File: src/rtl/io_port_hub.sv
`default_nettype none
// ============================================================================
//  Module   : io_port_hub
//  Brief    : Port-mapped I/O hub for the RAT MCU port bus. Provides
//             addressable output registers with write-strobe pulses,
//             addressable input ports and an edge-triggered, maskable
//             interrupt controller with sticky pending bits.
//  Revision : 1.0 - initial release
// ============================================================================
module io_port_hub #(
    parameter int         DATA_W        = 8,
    parameter int         NUM_OUT       = 4,
    parameter logic [7:0] OUT_BASE_ID   = 8'h40,
    parameter int         NUM_IN        = 4,
    parameter logic [7:0] IN_BASE_ID    = 8'h20,
    parameter int         NUM_IRQ       = 4,
    parameter logic [7:0] IRQ_STATUS_ID = 8'hF0,
    parameter logic [7:0] IRQ_MASK_ID   = 8'hF1,
    parameter logic [7:0] IRQ_CLR_ID    = 8'hF2,
    parameter int         SYNC_STAGES   = 2
) (
    input  logic                        CLK,
    input  logic                        RESET,
    input  logic [7:0]                  PORT_ID,
    input  logic [DATA_W-1:0]           OUT_PORT,
    input  logic                        IO_STRB,
    output logic [DATA_W-1:0]           IN_PORT,
    input  logic [NUM_IN*DATA_W-1:0]    IN_DATA,
    output logic [NUM_OUT*DATA_W-1:0]   OUT_DATA,
    output logic [NUM_OUT-1:0]          OUT_WR,
    input  logic [NUM_IRQ-1:0]          IRQ_SRC,
    output logic                        INTERRUPT
);

    // ------------------------------------------------------------------------
    // Configuration sanity checks, evaluated at elaboration
    // ------------------------------------------------------------------------
    if ((NUM_OUT < 1) || (NUM_OUT > 16)) begin : g_chk_num_out
        $error("io_port_hub: NUM_OUT must be in 1..16");
    end
    if ((NUM_IN < 1) || (NUM_IN > 16)) begin : g_chk_num_in
        $error("io_port_hub: NUM_IN must be in 1..16");
    end
    if ((int'(OUT_BASE_ID) + NUM_OUT - 1) > 255) begin : g_chk_out_wrap
        $error("io_port_hub: output range wraps past 8'hFF");
    end
    if ((int'(IN_BASE_ID) + NUM_IN - 1) > 255) begin : g_chk_in_wrap
        $error("io_port_hub: input range wraps past 8'hFF");
    end
    if ((NUM_IRQ < 1) || (NUM_IRQ > DATA_W)) begin : g_chk_num_irq
        $error("io_port_hub: NUM_IRQ must be in 1..DATA_W");
    end
    if (SYNC_STAGES < 2) begin : g_chk_sync
        $error("io_port_hub: SYNC_STAGES must be >= 2");
    end

    localparam logic [7:0] c_num_out = 8'(NUM_OUT);
    localparam logic [7:0] c_num_in  = 8'(NUM_IN);

    // ------------------------------------------------------------------------
    // Address decode
    // ------------------------------------------------------------------------
    logic [7:0]               w_out_off;
    logic [7:0]               w_in_off;
    logic                     w_is_status;
    logic                     w_is_mask;
    logic                     w_is_clr;
    logic                     w_is_irq;
    logic                     w_out_sel;
    logic                     w_in_sel;

    // Range offsets are 8-bit unsigned; an ID below the base wraps to a large
    // offset and therefore falls outside the range without a second compare.
    assign w_out_off   = PORT_ID - OUT_BASE_ID;
    assign w_in_off    = PORT_ID - IN_BASE_ID;
    assign w_is_status = (PORT_ID == IRQ_STATUS_ID);
    assign w_is_mask   = (PORT_ID == IRQ_MASK_ID);
    assign w_is_clr    = (PORT_ID == IRQ_CLR_ID);
    assign w_is_irq    = w_is_status | w_is_mask | w_is_clr;
    // Interrupt registers win over the output range, which wins over inputs.
    assign w_out_sel   = ~w_is_irq & (w_out_off < c_num_out);
    assign w_in_sel    = ~w_is_irq & ~w_out_sel & (w_in_off < c_num_in);

    // ------------------------------------------------------------------------
    // Output registers and write strobes
    // ------------------------------------------------------------------------
    logic [NUM_OUT-1:0]       w_out_we;
    logic [NUM_OUT-1:0]       r_out_wr;
    logic [DATA_W-1:0]        r_out_data [NUM_OUT];

    // One-hot write enable for the addressed output register.
    always_comb begin
        w_out_we = '0;
        for (int k = 0; k < NUM_OUT; k++) begin
            if (IO_STRB && w_out_sel && (w_out_off == 8'(k))) begin
                w_out_we[k] = 1'b1;
            end
        end
    end

    // Capture write data and register the per-register strobe pulse.
    always_ff @(posedge CLK) begin
        if (RESET) begin
            r_out_wr <= '0;
            for (int k = 0; k < NUM_OUT; k++) begin
                r_out_data[k] <= '0;
            end
        end else begin
            r_out_wr <= w_out_we;
            for (int k = 0; k < NUM_OUT; k++) begin
                if (w_out_we[k]) begin
                    r_out_data[k] <= OUT_PORT;
                end
            end
        end
    end

    for (genvar k = 0; k < NUM_OUT; k++) begin : g_out_pack
        assign OUT_DATA[k*DATA_W +: DATA_W] = r_out_data[k];
    end

    assign OUT_WR = r_out_wr;

    // ------------------------------------------------------------------------
    // Interrupt controller
    // ------------------------------------------------------------------------
    logic [SYNC_STAGES-1:0][NUM_IRQ-1:0] r_sync;
    logic [NUM_IRQ-1:0]       r_hist;
    logic [NUM_IRQ-1:0]       r_pending;
    logic [NUM_IRQ-1:0]       r_mask;
    logic                     r_interrupt;
    logic [NUM_IRQ-1:0]       w_edge;
    logic [NUM_IRQ-1:0]       w_clr_bits;

    assign w_edge     = r_sync[SYNC_STAGES-1] & ~r_hist;
    assign w_clr_bits = (IO_STRB && w_is_clr) ? OUT_PORT[NUM_IRQ-1:0] : '0;

    // Synchronise the asynchronous request levels and keep one cycle of history.
    always_ff @(posedge CLK) begin
        if (RESET) begin
            r_sync <= '0;
            r_hist <= '0;
        end else begin
            r_sync <= {r_sync[SYNC_STAGES-2:0], IRQ_SRC};
            r_hist <= r_sync[SYNC_STAGES-1];
        end
    end

    // Sticky pending bits: a new edge beats a same-cycle software clear.
    always_ff @(posedge CLK) begin
        if (RESET) begin
            r_pending <= '0;
        end else begin
            r_pending <= (r_pending & ~w_clr_bits) | w_edge;
        end
    end

    // Software-writable interrupt mask.
    always_ff @(posedge CLK) begin
        if (RESET) begin
            r_mask <= '0;
        end else if (IO_STRB && w_is_mask) begin
            r_mask <= OUT_PORT[NUM_IRQ-1:0];
        end
    end

    // Registered MCU interrupt request from any enabled pending source.
    always_ff @(posedge CLK) begin
        if (RESET) begin
            r_interrupt <= 1'b0;
        end else begin
            r_interrupt <= |(r_pending & r_mask);
        end
    end

    assign INTERRUPT = r_interrupt;

    // ------------------------------------------------------------------------
    // Read mux (combinational, independent of IO_STRB)
    // ------------------------------------------------------------------------
    logic [DATA_W-1:0]        w_rd_data;

    // Select pending, mask or an input slice; everything else reads as zero.
    always_comb begin
        w_rd_data = '0;
        if (w_is_status) begin
            w_rd_data = DATA_W'(r_pending);
        end else if (w_is_mask) begin
            w_rd_data = DATA_W'(r_mask);
        end else if (w_in_sel) begin
            for (int k = 0; k < NUM_IN; k++) begin
                if (w_in_off == 8'(k)) begin
                    w_rd_data = IN_DATA[k*DATA_W +: DATA_W];
                end
            end
        end
    end

    assign IN_PORT = w_rd_data;

endmodule
`default_nettype wire

File: config.mk
export PLATFORM = ihp-sg13g2
export DESIGN_NAME = io_port_hub
export DESIGN_NICKNAME = d
export VERILOG_FILES = /design/src/rtl/io_port_hub.sv
export SDC_FILE = /design/constraint.sdc
export NUM_CORES = 1
export LEC_CHECK = 0
export ABC_CLOCK_PERIOD_IN_PS = 1100
export CAP_MARGIN = 25
export CORE_MARGIN = 20
export CORE_UTILIZATION = 50
export CTS_CLUSTER_SIZE = 6
export DETAILED_ROUTE_END_ITERATION = 16
export DONT_BUFFER_PORTS = 1
export HOLD_SLACK_MARGIN = 0.08
export MAX_ROUTING_LAYER = Metal4
export PLACE_DENSITY = 0.71
export RECOVER_POWER = 25
export REMOVE_ABC_BUFFERS = 1
export SLEW_MARGIN = 20
export SYNTH_ARGS = -nofsm -noshare
export SYNTH_HDL_FRONTEND = slang
export SYNTH_SLANG_ARGS = --single-unit
export TNS_END_PERCENT = 1
File: constraint.sdc
create_clock -name CLK -period 1.1 [get_ports CLK]
set_input_delay 0.22 -clock CLK [delete_from_list [all_inputs] [get_ports CLK]]
set_output_delay 0.22 -clock CLK [all_outputs]
set_load 0.01 [all_outputs]
==> results of run 1 <==
[critical path, cell delays in order (launching register included)]
cell      delay, ns
dfrbpq_2       0.19
nor2b_1        0.09
a21oi_1        0.04
nor3_1         0.08
a21o_1         0.13
[sequential cells by signal, summed over array words and instances (netlist names)]
signal	flops
r_pending	4
INTERRUPT	1
OUT_WR	4
r_out_data	32
r_mask	4
r_hist	4
r_sync	8
[power groups by stage]
stage | clock network (W) | logic [W] | registers [W]
after detailed placement | 0 | 0.000116 | 0.00287
after global placement | 0 | 0.000113 | 0.00287
after floorplan | 0 | 0.000101 | 0.00286
after global routing | 0.00184 | 0.000216 | 0.00284
final | 0.00172 | 0.000197 | 0.00284
after CTS | 0.00175 | 0.000186 | 0.00284
[through the flow]
| step | setup slack, ns | std cells | TNS [ns] | hold WS (ns) | utilization, % |
|---|---|---|---|---|---|
| after floorplan | 0.0231 | 320 | 0 | 0.243 | - |
| after global placement | 0.00207 | 333 | 0 | 0.246 | 57.5 |
| after detailed placement | -0.0369 | 333 | -0.148 | 0.248 | 57.5 |
| after CTS | -0.0253 | 384 | -0.0631 | 0.0813 | 66.9 |
| after global routing | -0.0497 | 391 | -0.122 | 0.0893 | 67.7 |
| final | 0.0172 | 391 | 0 | 0.0943 | 67.7 |
[cell usage after synthesis (all sizes together), types with 5 or more instances]
cell type	instances	share of area, %
a21oi	39	7.1
a22oi	6	1.3
buf	16	2.6
dfrbpq	57	56
inv	7	0.77
mux4	6	4.6
nand2	70	10
nand2b	10	1.8
nor2b	20	3.7
nor3	12	2.6
nor4	5	1.5
or3	5	1.3
[cells by family (layout without fill, tap and decap cells)]
kind of cell           after synthesis  in the layout  share of synthesized area (%)
multiplexers                         8              8                           5.34
AND/OR/NAND/NOR                    140            140                           24.7
flip-flops                          57             57                           56.3
AO/OA/AOI/OAI                       51             51                           10.1
other                                1             57                          0.146
buffers and inverters               23             78                           3.40
[repair_timing]
| action | in CTS | in global routing |
|---|---|---|
| pin swaps | 2 | 2 |
| hold buffers | 26 | 0 |
| setup buffers | 1 | 0 |
| endpoints found under the hold margin | 57 | 0 |
| gates resized for setup | 3 | 5 |
| setup endpoints to repair | 4 | 4 |
[how the worst max path moves through the flow]
stage,start,to,slack (ns),cells past startpoint
floorplan,PORT_ID[3],r_out_data[0][0],0.02,4
detailed placement,PORT_ID[3],r_out_data[3][6],-0.04,5
global placement,PORT_ID[3],r_out_data[3][0],0.002,5
global route,r_pending[0],IN_PORT[0],-0.05,4
finish,r_pending[0],IN_PORT[0],0.02,4
CTS,r_pending[1],IN_PORT[1],-0.03,4
[metal layers]
layer   up-vias  global-route usage, %  part of all wire, %
Metal1     1166                      -                    -
Metal2     1002                   19.8                   56
Metal3       22                   11.4                   43
Metal4        0                      0                 0.96
Metal5        -                      -                    0
[final cells by class]
type / count / area [µm²] / area share, %
multi-input cells: 199 / 2030 / 32.0
clock buffers: 17 / 392 / 6.16
inverters: 7 / 38.1 / 0.599
repair buffers: 47 / 646 / 10.2
flip-flops and latches: 57 / 2800 / 44.0
tie cells: 57 / 414 / 6.50
clock inverters: 7 / 38.1 / 0.599
==> impl_metrics.tcl, run 1 <==
set metrics [dict create \
    antenna_cells 0 \
    seq_power_share_pct 59.7 \
    initial_core_util_pct 52.9 \
    intPower_w 0.00405 \
    dieArea_mm2 0.0195 \
    clock_path_buffers 2 \
    layout_common_cells "70 x nand2_1, 57 x tiehi, 54 x dfrbpq_1" \
    worstSetupStartpointType "flip-flop" \
    fin_area_mm2 0.00636 \
    metal4_wirelength_um 102 \
    outcome "complete, but fails checks" \
    seq_area_frac_synth_pct 56.3 \
    synthFlopType "dfrbpq_1" \
    crit_arrival_ns 0.86 \
    path_class "reg2out" \
    p_leak_nw 229 \
    num_io_pins 100 \
    min-delay-start "PORT_ID[0]" \
    layout-drive-gt1-share_pct 9.72 \
    syn_area_mm2 0.00496 \
    fillCellCount 449 \
    p_switching_w 0.000706 \
    power.share.clock_pct 36.2 \
    tightest_slew_ns 0.338 \
    place_area_mm2 0.00540 \
    failed_checks "max-fanout violations" \
    rsz0062_at_grt "yes" \
    drv_fanout 1 \
    postSynthCellCount 280 \
    layout_commonest_cell "nand2_1" \
    die_h_um 140 \
    relSlewSlack_pct 86.5 \
    wire_per_inst_um 27.3 \
    area_growth_pct 28.1 \
    fmax_ghz 0.924 \
    fin_crit_sh_pct 98.4 \
    syn_area_per_cell_um2 17.7 \
    die_w_um 140 \
    core-area_mm2 0.00939 \
    ys_types 27 \
    antenna_found_initial 0 \
    gr-total-overflow 0 \
    n_tap_cell 0 \
    p_per_area_mw_per_mm2 749 \
    fin_nets 441 \
    combPwrFrac_pct 4.1 \
    h-tree-depth 4 \
    clk_root_buffer_cell "buf_4" \
    routed_wl_um 10700 \
    clk_latency_ns 0.33 \
    ir_drop_v 0.00574 \
    critical_path_required_ns 0.88 \
    wl_metal2_um 5990 \
    dr.first_iter.drc_count 159 \
    place.gp.congestion 0.682 \
    grt_pass1_wl_um 15900 \
    r2r_setup_slack_ns 0.16 \
    period_minus_slack_ns 1.08 \
    r2r_end "INTERRUPT" \
    drc_errors 0 \
    numCtsBuffers 17 \
    io_buffers 0 \
    finClkSkew_ns 0.00233 \
    drt-pass1-iter-count 4 \
    crit_path_end_kind "output port" \
    hpwl_um 7710 \
    ys_warn_count 1 \
    min_path_type "in2reg" \
    slew_viol_final 0 \
    hold_violations 0 \
    p_sw_share_pct 14.8 \
    grt_pass1_vias 2274 \
    vias_per_cell 5.60 \
    clk_pin_slew_worst_paths_ns 0.03 \
    vias 2190 \
    reg2reg_from "r_pending[1]" \
    p_total_w 0.00476 \
    wl_metal3_um 4590 \
    hold_path_end "OUT_WR[1]" \
    num_rows 25 \
    r2r_cells 4 \
    min_path_cells 2 \
    antenna_left 0 \
    cts_tree "built" \
    grt_util_all_layers_pct 10.5 \
    cp_max_fo 3 \
    synth.ff_latch_count 57 \
    setup_viol 0 \
    drv_cap 0 \
    grt_max_degree 43 \
    clock-sinks 57 \
]
No activity file was read; power rests on OpenSTA's default activity.
==> inputs of run 2 (changes only) <==
--- a/config.mk
+++ b/config.mk
@@ -7,14 +7,14 @@
 export LEC_CHECK = 0
 export ABC_CLOCK_PERIOD_IN_PS = 1100
 export CAP_MARGIN = 25
-export CORE_MARGIN = 20
-export CORE_UTILIZATION = 50
+export CORE_MARGIN = 22
+export CORE_UTILIZATION = 55
 export CTS_CLUSTER_SIZE = 6
 export DETAILED_ROUTE_END_ITERATION = 16
 export DONT_BUFFER_PORTS = 1
 export HOLD_SLACK_MARGIN = 0.08
 export MAX_ROUTING_LAYER = Metal4
-export PLACE_DENSITY = 0.71
+export PLACE_DENSITY = 0.77
 export RECOVER_POWER = 25
 export REMOVE_ABC_BUFFERS = 1
 export SLEW_MARGIN = 20
==> impl_metrics.tcl, run 2 (same netlist as run 1, synthesis figures left out) <==
set metrics [dict create \
    outcome "complete, but fails checks" \
    routed_wl_um 11000 \
    vias 2254 \
    setup_tns_ns -0.0153 \
    dieArea_mm2 0.0193 \
    gr-total-overflow 0 \
    die_w_um 139 \
    relSlewSlack_pct 85.2 \
    antenna_found_initial 0 \
    critical_path_required_ns 0.88 \
    n_tap_cell 0 \
    tightest_slew_ns 0.372 \
    combPwrFrac_pct 4.2 \
    finClkSkew_ns 0.00373 \
    layout_commonest_cell "nand2_1" \
    numCtsBuffers 17 \
    crit_arrival_ns 0.89 \
    grt_util_all_layers_pct 11.1 \
    multiInputGateArea_mm2 0.00207 \
    final_util_pct 74.5 \
    initial_core_util_pct 57.9 \
    num_rows 24 \
    p_sw_share_pct 14.9 \
    intPower_w 0.00405 \
    core-area_mm2 0.00858 \
    cts_tree "built" \
    wire_per_inst_um 28.1 \
    hold_violations 0 \
    seqCellArea_mm2 0.00280 \
    gr-max-usage-layer "Metal2" \
    drt-pass1-iter-count 4 \
    drv_fanout 1 \
    reg2reg_from "r_out_data[1][5]" \
    seq_power_share_pct 59.6 \
    fin_area_mm2 0.00639 \
    largest-register "r_out_data" \
    hpwl_um 7800 \
    gr-usage-metal4_pct 0 \
    drv_cap 0 \
    top_regs "r_out_data (32), r_sync (8)" \
    grt_pass1_wl_um 16400 \
    num_io_pins 100 \
    grt_pass1_vias 2273 \
    io_buffers 0 \
    largest_reg_flops 32 \
    ir_drop_v 0.00815 \
    slew_viol_final 0 \
    fin_nets 443 \
    p_switching_w 0.000712 \
    r2r_setup_slack_ns 0.25 \
    grt_max_degree 44 \
    fin_crit_sh_pct 101 \
    rsz0062_at_grt "yes" \
    min-delay-start "PORT_ID[0]" \
    fmax_ghz 0.903 \
    dp_slack_ns -0.0211 \
    area_growth_pct 28.8 \
    cp-startpoint "PORT_ID[7]" \
    place_area_mm2 0.00539 \
    p_leak_nw 173 \
    clk_pin_slew_worst_paths_ns 0.03 \
    setup_viol 2 \
    path_class "in2out" \
    vias_per_cell 5.74 \
    dr.first_iter.drc_count 123 \
    clk_latency_ns 0.33 \
    metal2_usage_pct 19.2 \
    clk_root_buffer_cell "buf_4" \
    fillCellCount 388 \
    crit_path_end_kind "output port" \
    place.gp.congestion 0.798 \
    antenna_cells 0 \
    power.share.clock_pct 36.2 \
    worstSetupStartpointType "input port" \
    clock_path_buffers 2 \
    gr-usage-metal3_pct 13.3 \
    layout_common_cells "69 x nand2_1, 57 x tiehi, 54 x dfrbpq_1" \
    period_minus_slack_ns 1.11 \
    p_per_area_mw_per_mm2 745 \
    layout-drive-gt1-share_pct 10.9 \
    antenna_left 0 \
    h-tree-depth 4 \
    die_h_um 139 \
    min_path_type "in2reg" \
    clock-sinks 57 \
    failed_checks "max-fanout violations, negative setup slack" \
    p_total_w 0.00477 \
    setup_ws_ns -0.00800 \
    drc_errors 0 \
    cp_max_fo 4 \
]
==> run 2: timing repair <==
| item | CTS | global route |
|---|---|---|
| pin swaps | 3 | 6 |
| endpoints found under the setup margin | 3 | 8 |
| setup buffers | 1 | 3 |
| gates resized for setup | 2 | 12 |
| hold endpoints to repair | 57 | 0 |
| hold buffers | 25 | 0 |
==> run 2: worst paths after layout <==
| check | to | cells after the start |
|---|---|---|
| max | IN_PORT[0] | 5 |
| min | OUT_WR[2] | 2 |
| max reg2reg | r_out_data[1][5] | 3 |
| min reg2reg | r_hist[3] | 1 |
==> run 2: worst max-delay path: stages <==
cell	delay (ns)
and3_1	0.13
nand3_1	0.18
buf_1	0.14
nor3_2	0.09
a21o_1	0.13
==> run 2: per-layer routing <==
layer | vias up | wire length [µm]
Metal5 | - | 0
Metal4 | 0 | 118
Metal3 | 32 | 5330
Metal2 | 1049 | 5590
Metal1 | 1173 | -
==> run 2: power groups by stage <==
stage | clock [W] | sequential [W] | combinational [W]
after CTS | 0.00175 | 0.00284 | 0.000185
final | 0.00172 | 0.00284 | 0.000200
after detailed placement | 0 | 0.00287 | 0.000116
after floorplan | 0 | 0.00286 | 0.000101
after global placement | 0 | 0.00287 | 0.000113
after global routing | 0.00185 | 0.00284 | 0.000217
==> run 2: stage by stage <==
stage               hold slack, ns  std cells
finish                      0.0905        393
global route                0.0921        393
CTS                         0.0918        382
detailed placement           0.246        332
global placement             0.247        332
floorplan                    0.243        320
==> run 2: area by class of cell <==
class                      instances  share of cell area [%]
clock buffer                      17                    6.13
multi-input combinational        199                    32.4
tie                               57                    6.47
clock inverter                     7                   0.596
sequential                        57                    43.8
timing repair buffer              49                    10.1
inverter                           7                   0.596
